[config.mk]
export PLATFORM = asap7
export DESIGN_NAME = muldiv_unit
export DESIGN_NICKNAME = d
export VERILOG_FILES = /design/src/rtl/muldiv_unit.sv
export SDC_FILE = /design/constraint.sdc
export NUM_CORES = 1
export LEC_CHECK = 0
export ABC_AREA = 1
export BUFFER_PORTS_ARGS = -buffer_cell BUFx3_ASAP7_75t_R
export CAP_MARGIN = 20
export CORE_MARGIN = 1.2
export CORE_UTILIZATION = 57
export CORNER = BC
export CTS_CLUSTER_DIAMETER = 25
export DETAILED_ROUTE_END_ITERATION = 12
export PLACE_DENSITY = 0.8
export SLEW_MARGIN = 20
export SYNTH_ARGS = -nofsm -noshare
export SYNTH_HDL_FRONTEND = slang
export SYNTH_SLANG_ARGS = --single-unit
[constraint.sdc]
# times in ps, capacitances in fF
create_clock -name clk -period 320 [get_ports clk]
set_input_delay 64 -clock clk [delete_from_list [all_inputs] [get_ports clk]]
set_output_delay 64 -clock clk [all_outputs]
set_load 2 [all_outputs]
[src/rtl/muldiv_unit.sv]
// Iterative 32-bit signed multiply / divide / modulo unit for the EX stage.
// Shift-add multiply and restoring divide on magnitudes, sign fixed up after 32 iterations.
module muldiv_unit (
    input  logic        clk,
    input  logic        rst,
    input  logic        start,
    input  logic [3:0]  op,
    input  logic [31:0] A,
    input  logic [31:0] B,
    output logic        busy,
    output logic        done,
    output logic [31:0] result,
    output logic        div_zero
);

    localparam logic [3:0] OP_MUL = 4'b0011;
    localparam logic [3:0] OP_DIV = 4'b0100;
    localparam logic [3:0] OP_MOD = 4'b0101;

    typedef enum logic [1:0] {
        ST_IDLE = 2'd0,
        ST_CALC = 2'd1,
        ST_FIX  = 2'd2,
        ST_DONE = 2'd3
    } state_t;

    function automatic logic [31:0] neg32(input logic [31:0] x);
        neg32 = (~x) + 32'd1;
    endfunction

    // Magnitude of a two's complement word; 32'h80000000 maps to itself as unsigned.
    function automatic logic [31:0] abs32(input logic [31:0] x);
        abs32 = x[31] ? neg32(x) : x;
    endfunction

    state_t      state_r, state_s;
    logic [3:0]  op_r, op_s;
    logic        sign_r, sign_s;
    logic [31:0] a_mag_r, a_mag_s;
    logic [31:0] b_mag_r, b_mag_s;
    logic [31:0] acc_r, acc_s;
    logic [4:0]  cnt_r, cnt_s;
    logic [31:0] result_r, result_s;
    logic        div_zero_r, div_zero_s;
    logic        busy_r, busy_s;
    logic        done_r, done_s;

    logic        legal_s;
    logic        accept_s;
    logic [32:0] rem_shift_s;
    logic [32:0] diff_s;

    // Next-state, datapath iteration and output staging.
    always_comb begin
        state_s     = state_r;
        op_s        = op_r;
        sign_s      = sign_r;
        a_mag_s     = a_mag_r;
        b_mag_s     = b_mag_r;
        acc_s       = acc_r;
        cnt_s       = cnt_r;
        result_s    = result_r;
        div_zero_s  = div_zero_r;
        legal_s     = (op == OP_MUL) || (op == OP_DIV) || (op == OP_MOD);
        accept_s    = start && legal_s && ((state_r == ST_IDLE) || (state_r == ST_DONE));
        // Partial remainder shifted left with the next dividend bit brought in.
        rem_shift_s = {acc_r, a_mag_r[31]};
        diff_s      = rem_shift_s - {1'b0, b_mag_r};

        case (state_r)
            ST_IDLE, ST_DONE: begin
                if (accept_s) begin
                    op_s    = op;
                    a_mag_s = abs32(A);
                    b_mag_s = abs32(B);
                    acc_s   = 32'd0;
                    cnt_s   = 5'd0;
                    sign_s  = (op == OP_MOD) ? A[31] : (A[31] ^ B[31]);
                    if ((op != OP_MUL) && (B == 32'd0)) begin
                        state_s    = ST_DONE;
                        result_s   = (op == OP_DIV) ? 32'hFFFF_FFFF : A;
                        div_zero_s = 1'b1;
                    end else begin
                        state_s = ST_CALC;
                    end
                end else begin
                    state_s = ST_IDLE;
                end
            end
            ST_CALC: begin
                if (op_r == OP_MUL) begin
                    if (b_mag_r[0]) begin
                        acc_s = acc_r + a_mag_r;
                    end else begin
                        acc_s = acc_r;
                    end
                    a_mag_s = {a_mag_r[30:0], 1'b0};
                    b_mag_s = {1'b0, b_mag_r[31:1]};
                end else begin
                    if (!diff_s[32]) begin
                        acc_s   = diff_s[31:0];
                        a_mag_s = {a_mag_r[30:0], 1'b1};
                    end else begin
                        acc_s   = rem_shift_s[31:0];
                        a_mag_s = {a_mag_r[30:0], 1'b0};
                    end
                end
                cnt_s = cnt_r + 5'd1;
                if (cnt_r == 5'd31) begin
                    state_s = ST_FIX;
                end else begin
                    state_s = ST_CALC;
                end
            end
            ST_FIX: begin
                case (op_r)
                    OP_MUL:  result_s = sign_r ? neg32(acc_r) : acc_r;
                    OP_DIV:  result_s = sign_r ? neg32(a_mag_r) : a_mag_r;
                    OP_MOD:  result_s = sign_r ? neg32(acc_r) : acc_r;
                    default: result_s = 32'd0;
                endcase
                div_zero_s = 1'b0;
                state_s    = ST_DONE;
            end
            default: begin
                state_s = ST_IDLE;
            end
        endcase

        busy_s = (state_s == ST_CALC) || (state_s == ST_FIX);
        done_s = (state_s == ST_DONE);
    end

    // State, datapath and output registers.
    always_ff @(posedge clk or posedge rst) begin
        if (rst) begin
            state_r    <= ST_IDLE;
            op_r       <= 4'd0;
            sign_r     <= 1'b0;
            a_mag_r    <= 32'd0;
            b_mag_r    <= 32'd0;
            acc_r      <= 32'd0;
            cnt_r      <= 5'd0;
            result_r   <= 32'd0;
            div_zero_r <= 1'b0;
            busy_r     <= 1'b0;
            done_r     <= 1'b0;
        end else begin
            state_r    <= state_s;
            op_r       <= op_s;
            sign_r     <= sign_s;
            a_mag_r    <= a_mag_s;
            b_mag_r    <= b_mag_s;
            acc_r      <= acc_s;
            cnt_r      <= cnt_s;
            result_r   <= result_s;
            div_zero_r <= div_zero_s;
            busy_r     <= busy_s;
            done_r     <= done_s;
        end
    end

    assign busy     = busy_r;
    assign done     = done_r;
    assign result   = result_r;
    assign div_zero = div_zero_r;

endmodule

==> impl_metrics.json, run 1 <==
{
  "nets": 2683,
  "clockPowerShare": 0.083,
  "grt_pass1_wl_um": 9710,
  "fin_ws_ps": 17.3,
  "grt_max_degree": 48,
  "drv_cap": 0,
  "cts_resized": 0,
  "fin_crit_sh": 0.946,
  "clkTransAtPathRegs_ps": 12,
  "syn_avg_cell_area_um2": 0.114,
  "cts_setup_buffers": 0,
  "fp.dieArea_um2": 585,
  "port_buffers": 105,
  "cts_max_level": 4,
  "cp_max_fo": 38,
  "m3WireLength_um": 3330,
  "ys_seq_elements": 143,
  "worst_slew_pin_slew_ps": 166,
  "ys_seq_area_frac": 0.200,
  "synth_cells": 2381,
  "p_switching_mw": 5.45,
  "drc": 0,
  "slew_violations": 0,
  "seqPwrFrac": 0.137,
  "netlist_area_um2": 271,
  "timing.fmax_mhz": 3300,
  "rsz0062_at_grt": "false",
  "crit_path_end_kind": "register",
  "wl_per_cell_um": 2.22,
  "ys_warn_count": 1,
  "n_antenna_cell": 0,
  "required_ps": 365,
  "setup_viol": 0,
  "combPwrFrac": 0.780,
  "hold_path.class": "input port to asynchronous set/reset pin",
  "core_area_um2": 469,
  "crit_type": "register to register",
  "dr.first_iter.drc_count": 445,
  "max_slew_margin": 0.482,
  "cts_hold_buf": 0,
  "die_width_um": 24.2,
  "drt.antenna.violating_nets": 0,
  "r2r_slack_ps": 17,
  "cts-buffers-inserted": 17,
  "finClkSkew_ps": 7.45,
  "cts_tree": "built",
  "hpwl_um": 5180,
  "pre_cts_ws_ps": 5.82,
  "min_period_ps": 303,
  "gp_congestion": 0.610,
  "grt-ovfl-total": 0,
  "p_leak_nw": 177,
  "swShare": 0.519,
  "wirelength_um": 6180,
  "io_pins": 106,
  "cts_sinks": 143,
  "dr_wl_m4_um": 639,
  "root_buffer": "BUFx8",
  "fp.dieH_um": 24.2,
  "synth_cell_type_count": 46,
  "clock_latency_ps": 65,
  "p_int_mw": 5.04,
  "power_density_mw_per_mm2": 35500,
  "area.growth.synth_to_final_pct": 9.01,
  "via_per_inst": 7.58,
  "arrival_ps": 348,
  "fin_util": 0.629,
  "first_pass_iters": 4,
  "peakVddDrop_mv": 15.5,
  "finalHoldViolCount": 0,
  "synthArstFlopShare": 1.00,
  "drive_above_1_share": 0.241,
  "grt_pass1_vias": 19185,
  "ys.flop_type": "DFFASRHQNx1",
  "track_usage": 0.128,
  "cts_buffer_depth": 2,
  "status": "completed",
  "startpoint_type": "register",
  "tns_ps": 0,
  "initial_core_util": 0.577,
  "vias": 21084,
  "num_rows": 80,
  "wl_m2_um": 2060
}
sequential cells by signal (all words and copies together), names as in the netlist:
| name | cells |
|---|---|
| b_mag_r | 32 |
| done | 1 |
| sign_r | 1 |
| op_r | 4 |
| busy | 1 |
| result | 32 |
| cnt_r | 5 |
| div_zero | 1 |
| state_r | 2 |
| a_mag_r | 32 |
| acc_r | 32 |
cell families (layout without fill, tap and decap cells):
| kind of cell | Yosys count | after routing | share of synthesized area |
|---|---|---|---|
| and+or+nand+nor | 834 | 834 | 0.288 |
| adders and majority gates | 10 | 10 | 0.00539 |
| buffers and inverters | 464 | 564 | 0.0971 |
| other | 1 | 143 | 0.000162 |
| DFF | 143 | 143 | 0.200 |
| AOI/OAI and AO/OA | 743 | 743 | 0.299 |
| xor gates and xnor gates | 186 | 186 | 0.110 |
critical path, cell delays in order (launching register included):
cell and delay (ps):
DFFASRHQNx1 44, INVx1 13, NAND2x1 10, INVx1 11, FAx1 18, INVx1 17, NOR2x1 12, OAI21x1 15
OAI21x1 16, NAND2x1 13, AOI21x1 12, OAI21x1 13, NAND2x1 9, BUFx6f 28, AOI21x1 17, AOI21x1 13
OAI21x1 10
synth_stat cells (9+ instances only):
cell type,instances,area [µm²]
OR3x1,9,0.787
OR4x1,17,1.74
BUFx4f,13,1.52
NAND2x1,324,28.3
AOI22x1,15,2.19
OAI22x1,9,1.31
INVx1,314,13.7
INVx2,17,0.991
BUFx3,22,1.92
DFFASRHQNx1,143,54.2
AND2x2,88,7.70
AO32x1,25,2.92
XNOR2x2,36,5.77
XOR2x2,146,23.4
NOR2x1,244,21.3
NAND3x1,28,4.49
AND3x1,62,5.42
OA21x2,63,6.43
NAND2x2,15,2.19
OR2x2,12,1.05
AO21x1,208,18.2
OAI21x1,231,26.9
AND4x1,15,1.53
BUFx2,86,6.27
AOI21x1,178,20.8
metal layers:
layer | part of all wire | vias up | GRT usage
M1 | - | 8018 | -
M2 | 0.33 | 11534 | 0.280
M3 | 0.54 | 1390 | 0.283
M4 | 0.10 | 142 | 0.0282
M5 | 0.024 | 0 | 0.0261
M6 | 0 | 0 | 0
M7 | 0 | - | 0
layout make-up:
cell class                      instances  area [µm²]
Clock buffer                           18        5.38
Clock inverter                         14        1.52
Multi-Input combinational cell       1773         190
Fill cell                            2502         174
Tap cell                              160        4.67
Tie cell                              143        6.25
Sequential cell                       143        54.2
Inverter                              333        14.9
Timing Repair Buffer                  199        18.0
cell usage in the layout (no fill, tap or decap), types with 7 or more instances in the layout:
cell | Yosys | routed
OAI21x1 | 231 | 231
BUFx3 | 22 | 189
AOI21x1 | 178 | 178
INVx5 | 0 | 7
INVx2 | 17 | 17
XNOR2x2 | 36 | 36
OR2x2 | 12 | 12
AO21x1 | 208 | 208
NAND2x2 | 15 | 15
AND2x2 | 88 | 88
OAI22x1 | 9 | 9
OR3x1 | 9 | 9
NAND3x1 | 28 | 28
AND3x1 | 62 | 62
TIEHIx1 | 1 | 143
OR4x1 | 17 | 17
NAND2x1 | 324 | 324
INVx1 | 314 | 313
MAJx2 | 8 | 8
NOR2x1 | 244 | 244
XOR2x2 | 146 | 146
AO32x1 | 25 | 25
AOI22x1 | 15 | 15
NOR3x1 | 8 | 8
AO221x1 | 7 | 7
BUFx16f | 0 | 16
AND4x1 | 15 | 15
OA21x2 | 63 | 63
BUFx6f | 8 | 10
DFFASRHQNx1 | 143 | 143
power groups by stage:
stage               clock network, mW  logic [mW]  registers, mW
global route                    0.902        8.47           1.46
global placement                    0        8.00           1.45
CTS                             0.875        8.11           1.45
finish                          0.869        8.18           1.44
floorplan                           0        7.50           1.27
detailed placement                  0        8.09           1.46
through the flow:
stage               cell area, µm²  hold slack, ps  cells  total power [mW]
floorplan                      277            36.9   2523              8.76
global placement               288            39.5   2750              9.45
detailed placement             288            38.6   2750              9.55
CTS                            295            2.20   2782              10.4
global route                   295            2.96   2783              10.8
finish                         295            6.63   2783              10.5
worst paths after layout:
check | startpoint | end | cells past startpoint
max | b_mag_r[0]$_DFFE_PP0P_ | acc_r[29]$_DFFE_PP0P_ | 16
min | rst | result[0]$_DFFE_PP0P_ | 2
max reg2reg | b_mag_r[0]$_DFFE_PP0P_ | acc_r[29]$_DFFE_PP0P_ | 16
min reg2reg | result[6]$_DFFE_PP0P_ | result[6]$_DFFE_PP0P_ | 1
max in group asynchronous | rst | result[22]$_DFFE_PP0P_ | 3
min in group clk | A[30] | result[30]$_DFFE_PP0P_ | 3
Note: power is estimated with default switching activity, not from simulation.
==> run 2, diff against run 1 <==
--- a/config.mk
+++ b/config.mk
@@ -8,10 +8,10 @@
 export ABC_AREA = 1
 export BUFFER_PORTS_ARGS = -buffer_cell BUFx3_ASAP7_75t_R
 export CAP_MARGIN = 20
-export CORE_MARGIN = 1.2
-export CORE_UTILIZATION = 57
+export CORE_MARGIN = 0.75
+export CORE_UTILIZATION = 60
 export CORNER = BC
-export CTS_CLUSTER_DIAMETER = 25
+export CTS_CLUSTER_DIAMETER = 10
 export DETAILED_ROUTE_END_ITERATION = 12
 export PLACE_DENSITY = 0.8
 export SLEW_MARGIN = 20
==> constraint.sdc (replaced) <==
# times in ps, capacitances in fF
create_clock -name clk -period 390 [get_ports clk]
set_input_delay 78 -clock clk [delete_from_list [all_inputs] [get_ports clk]]
set_output_delay 78 -clock clk [all_outputs]
set_load 2 [all_outputs]
==> run 2 against run 1 <==
Effect of this change:
- fmax shrank 11%
- core utilization is 1.5 points higher
- design area is 2.4% lower
- non-clock buffer count decreased by 53
- cell count is 2.0% lower
- via count fell by 1.9%
- sequential share of layout area grew 0.45 points
- first-iteration DRC count is 18% lower
- power decreased by 21%
- sequential power down 8%
- combinational power fell by 21%
- worst setup slack gained 34 ps
==> impl_metrics.json, run 2 (synthesis gave the netlist of run 1 again) <==
{
  "status": "completed",
  "timing.fmax_mhz": 2950,
  "required_ps": 439,
  "crit_start": "acc_r[20]$_DFFE_PP0P_",
  "startpoint_type": "register",
  "core_area_um2": 447,
  "drv_cap": 0,
  "grt_pass1_wl_um": 9680,
  "n_antenna_cell": 0,
  "finalHoldViolCount": 0,
  "wl_per_cell_um": 2.28,
  "cts_tree": "built",
  "peakVddDrop_mv": 10.9,
  "tns_ps": 0,
  "cts_sinks": 143,
  "grt_max_degree": 58,
  "cts_resized": 0,
  "fp.dieArea_um2": 517,
  "root_buffer": "BUFx4",
  "gp_congestion": 0.643,
  "setup_viol": 0,
  "wl_m2_um": 2110,
  "port_buffers": 105,
  "cts_buffer_depth": 2,
  "dr_wl_m4_um": 698,
  "drive_above_1_share": 0.225,
  "m3WireLength_um": 3240,
  "r2r_slack_ps": 51,
  "reg2reg_to": "acc_r[26]$_DFFE_PP0P_",
  "dr.first_iter.drc_count": 364,
  "power_density_mw_per_mm2": 28800,
  "hold_path.class": "input port to register",
  "place_inst": 2694,
  "io_pins": 106,
  "cp_max_fo": 26,
  "final_common_cell": "NAND2x1",
  "cts_max_level": 4,
  "drt.antenna.violating_nets": 0,
  "clock_latency_ps": 66,
  "p_leak_nw": 170,
  "area.growth.synth_to_final_pct": 6.43,
  "cts_setup_buffers": 0,
  "cts_hold_buf": 0,
  "via_per_inst": 7.58,
  "die_width_um": 22.7,
  "min_period_ps": 339,
  "crit_type": "register to register",
  "grt-ovfl-total": 0,
  "worst_slew_pin_slew_ps": 197,
  "wirelength_um": 6220,
  "nets": 2630,
  "hpwl_um": 5140,
  "reg2reg_from": "acc_r[20]$_DFFE_PP0P_",
  "fp.dieH_um": 22.7,
  "slew_violations": 0,
  "fillCellCount": 2474,
  "grt_pass1_vias": 18936,
  "first_pass_iters": 4,
  "finClkSkew_ps": 5.36,
  "max_slew_margin": 0.384,
  "cts-buffers-inserted": 17,
  "num_rows": 78,
  "cp-endpoint": "acc_r[26]$_DFFE_PP0P_",
  "vias": 20675,
  "clkTransAtPathRegs_ps": 14,
  "rsz0062_at_grt": "false",
  "arrival_ps": 387,
  "power_mw": 8.29,
  "final_cell_mix": "NAND2x1, INVx1, NOR2x1, OAI21x1, AO21x1",
  "track_usage": 0.147,
  "drc": 0,
  "r2r_cells": 13,
  "layout.cells.non_filler": 2726,
  "fin_crit_sh": 0.869,
  "initial_core_util": 0.606,
  "crit_path_end_kind": "register"
}
run 2: worst max-delay path: stages (launching register included):
cell	delay, ps
DFFASRHQNx1	76
INVx2	28
NAND2x2	13
NAND2x2	16
NOR2x2	14
NAND2x2	13
OAI21x1	17
NAND2x1	13
NAND2x1	13
OAI21x1	16
NAND2x2	37
NAND2x1	29
AOI21x1	13
OAI21x1	10
run 2: layer usage:
metal / vias to the layer above / GRT usage / part of all wire
M1: 7913 / - / -
M2: 11309 / 0.339 / 0.34
M3: 1305 / 0.315 / 0.52
M4: 144 / 0.0263 / 0.11
M5: 2 / 0.0305 / 0.026
M6: 2 / 0 / 0
M7: - / 0.00230 / 0.0018
run 2: per-stage QoR:
step / setup WS [ps] / util / area [µm²] / hold WS, ps
after global placement: 52.2 / 0.634 / 283 / 38.4
after floorplan: 44.7 / - / 277 / 36.9
after detailed placement: 45.9 / 0.634 / 283 / 38.7
after global routing: 43.0 / 0.645 / 288 / 23.7
after CTS: 58.2 / 0.645 / 288 / 24.3
final: 51.2 / 0.645 / 288 / 27.4
run 2: cell type report:
type                       instances  area, µm²  share of cell area
multi-input combinational       1773        190               0.660
sequential                       143       54.2               0.188
inverter                         333       14.9              0.0517
timing repair buffer             146       13.3              0.0462
tie                              143       6.25              0.0217
tap                              156       4.55              0.0158
clock buffer                      19       3.62              0.0126
clock inverter                    13       1.09             0.00380
run 2: worst min-delay path by stage:
stage                     startpoint                      to  slack (ps)  cells after the start
6_report                       A[30]  result[30]$_DFFE_PP0P_          27                      3
5_1_grt                        A[30]  result[30]$_DFFE_PP0P_          24                      3
4_1_cts                        A[30]  result[30]$_DFFE_PP0P_          24                      3
3_5_place_dp   result[6]$_DFFE_PP0P_   result[6]$_DFFE_PP0P_          39                      1
3_3_place_gp   result[6]$_DFFE_PP0P_   result[6]$_DFFE_PP0P_          38                      1
2_1_floorplan  result[6]$_DFFE_PP0P_   result[6]$_DFFE_PP0P_          37                      1
run 2: power breakdown:
group          internal [mW]  switching, mW
Sequential             0.860          0.459
Clock                  0.277          0.248
Combinational           2.75           3.70
==> run 3, diff against run 2 <==
--- a/config.mk
+++ b/config.mk
@@ -7,13 +7,12 @@
 export LEC_CHECK = 0
 export ABC_AREA = 1
 export BUFFER_PORTS_ARGS = -buffer_cell BUFx3_ASAP7_75t_R
-export CAP_MARGIN = 20
 export CORE_MARGIN = 0.75
 export CORE_UTILIZATION = 60
 export CORNER = BC
 export CTS_CLUSTER_DIAMETER = 10
 export DETAILED_ROUTE_END_ITERATION = 12
-export PLACE_DENSITY = 0.8
+export PLACE_DENSITY = 0.82
 export SLEW_MARGIN = 20
 export SYNTH_ARGS = -nofsm -noshare
 export SYNTH_HDL_FRONTEND = slang
==> run 3 against run 2 <==
Effect of this change:
- critical path depth is 1 higher
- routed wire length is 1.6% lower
- non-clock buffer count stayed put
- critical path type unchanged
- largest power group unchanged
- die area stayed put
- count of clock-buffer cells in the layout stayed put
- combinational power hardly changed
- sequential power hardly changed
- highest routed layer is now M5
- design area hardly changed
- first-iteration DRC count is 5.5% lower
- sequential share of layout area hardly changed
==> impl_metrics.json, run 3 (synthesis gave the netlist of run 1 again) <==
{
  "wl_m2_um": 2050,
  "arrival_ps": 387,
  "p_leak_nw": 170,
  "finClkSkew_ps": 5.26,
  "fp.dieH_um": 22.7,
  "gp_congestion": 0.626,
  "cp_max_fo": 26,
  "cts_max_level": 4,
  "m3WireLength_um": 3260,
  "finalHoldViolCount": 0,
  "cts_resized": 0,
  "post-route-cell-area_um2": 288,
  "r2r_cells": 14,
  "clock_latency_ps": 67,
  "fin_crit_sh": 0.867,
  "rsz0062_at_grt": "false",
  "vias": 20993,
  "cts_tree": "built",
  "hp-start": "op[1]",
  "fin_ws_ps": 52.0,
  "core_area_um2": 447,
  "nets": 2630,
  "final_common_cell": "NAND2x1",
  "status": "completed",
  "drv_cap": 0,
  "r2r_slack_ps": 52,
  "reg2reg_from": "acc_r[20]$_DFFE_PP0P_",
  "port_buffers": 105,
  "pre_cts_ws_ps": 36.1,
  "n_antenna_cell": 0,
  "num_rows": 78,
  "first_pass_iters": 4,
  "clkTransAtPathRegs_ps": 15,
  "cts_buffer_depth": 2,
  "max_slew_margin": 0.340,
  "slew_violations": 0,
  "reg2reg_to": "acc_r[11]$_DFFE_PP0P_",
  "cts_hold_buf": 0,
  "tns_ps": 0,
  "power_density_mw_per_mm2": 28800,
  "initial_core_util": 0.606,
  "final_cell_mix": "NAND2x1, INVx1, NOR2x1, OAI21x1, AO21x1",
  "grt-ovfl-total": 0,
  "holdPathEnd": "op_r[1]$_DFFE_PP0P_",
  "fin_util": 0.644,
  "drc": 0,
  "cts_sinks": 143,
  "grt_pass1_vias": 19059,
  "dr.first_iter.drc_count": 344,
  "min_period_ps": 338,
  "cts-buffers-inserted": 17,
  "grt_max_degree": 69,
  "fp.dieArea_um2": 517,
  "drt.antenna.violating_nets": 0,
  "crit_path_end_kind": "register",
  "required_ps": 439,
  "grt_pass1_wl_um": 9560,
  "place_area_um2": 283,
  "crit_type": "register to register",
  "drive_above_1_share": 0.225,
  "dr_wl_m4_um": 657,
  "startpoint_type": "register",
  "worst_slew_pin_slew_ps": 211,
  "timing.fmax_mhz": 2960,
  "root_buffer": "BUFx4",
  "area.growth.synth_to_final_pct": 6.39,
  "peakVddDrop_mv": 10.2,
  "track_usage": 0.144,
  "fillCellCount": 2391,
  "hold_path_depth": 3,
  "wl_per_cell_um": 2.25,
  "via_per_inst": 7.70,
  "hold_path.class": "input port to register",
  "io_pins": 106,
  "die_width_um": 22.7,
  "wirelength_um": 6120,
  "cts_setup_buffers": 0,
  "setup_viol": 0,
  "hpwl_um": 5070
}
-- run 3: cell types whose count changed in the layout (fill, tap and decap cells not counted) --
cell    delta
BUFx2      -1
BUFx6f     -4
BUFx3      +4
INVx4      -2
INVx3      +2
BUFx12     +1
-- run 3: cell type report --
cell class	count	area (µm²)	area share
multi-input cells	1773	190	0.660
flip-flops and latches	143	54.2	0.188
inverters	333	14.9	0.0517
repair buffers	146	13.1	0.0454
tie cells	143	6.25	0.0217
well taps	156	4.55	0.0158
clock buffers	19	3.78	0.0131
clock inverters	13	1.06	0.00370
-- run 3: critical path, cell delays in order, from the launching register on --
cell and delay (ps):
DFFASRHQNx1 75, INVx2 27, NAND2x2 13, NAND2x2 16, NOR2x2 14, NAND2x2 13, NOR2x1 15, NAND2x2 14
INVx2 6, OAI21x1 9, NAND3x1 14, NAND2x2 50, AOI21x1 13, AO21x1 22, NAND2x1 8
-- run 3: stage by stage --
step / total power, mW / cells / hold slack (ps)
2_1_floorplan: 7.19 / 2523 / 36.9
3_3_place_gp: 7.61 / 2694 / 41.0
3_5_place_dp: 7.70 / 2694 / 40.4
4_1_cts: 8.25 / 2726 / 20.4
5_1_grt: 8.57 / 2726 / 22.8
6_report: 8.30 / 2726 / 25.6
-- run 3: how the worst max path moves through the flow --
| stage | from | to | depth (start not counted) |
|---|---|---|---|
| after floorplan | rst | a_mag_r[0]$_DFFE_PP0P_ | 1 |
| after global placement | B[0] | result[5]$_DFFE_PP0P_ | 13 |
| after detailed placement | B[0] | result[5]$_DFFE_PP0P_ | 13 |
| after CTS | acc_r[20]$_DFFE_PP0P_ | acc_r[11]$_DFFE_PP0P_ | 14 |
| after global routing | acc_r[0]$_DFFE_PP0P_ | acc_r[11]$_DFFE_PP0P_ | 12 |
| final | acc_r[20]$_DFFE_PP0P_ | acc_r[11]$_DFFE_PP0P_ | 14 |
-- run 3: layer usage --
metal  track usage  part of all wire
M4          0.0195              0.11
M7               0                 0
M2           0.329              0.33
M6               0                 0
M5          0.0296             0.025
M3           0.319              0.53
-- run 3: report_power, final --
group	switching, mW	internal (mW)	total, mW
Sequential	0.451	0.860	1.31
Clock	0.245	0.291	0.535
Combinational	3.70	2.75	6.46
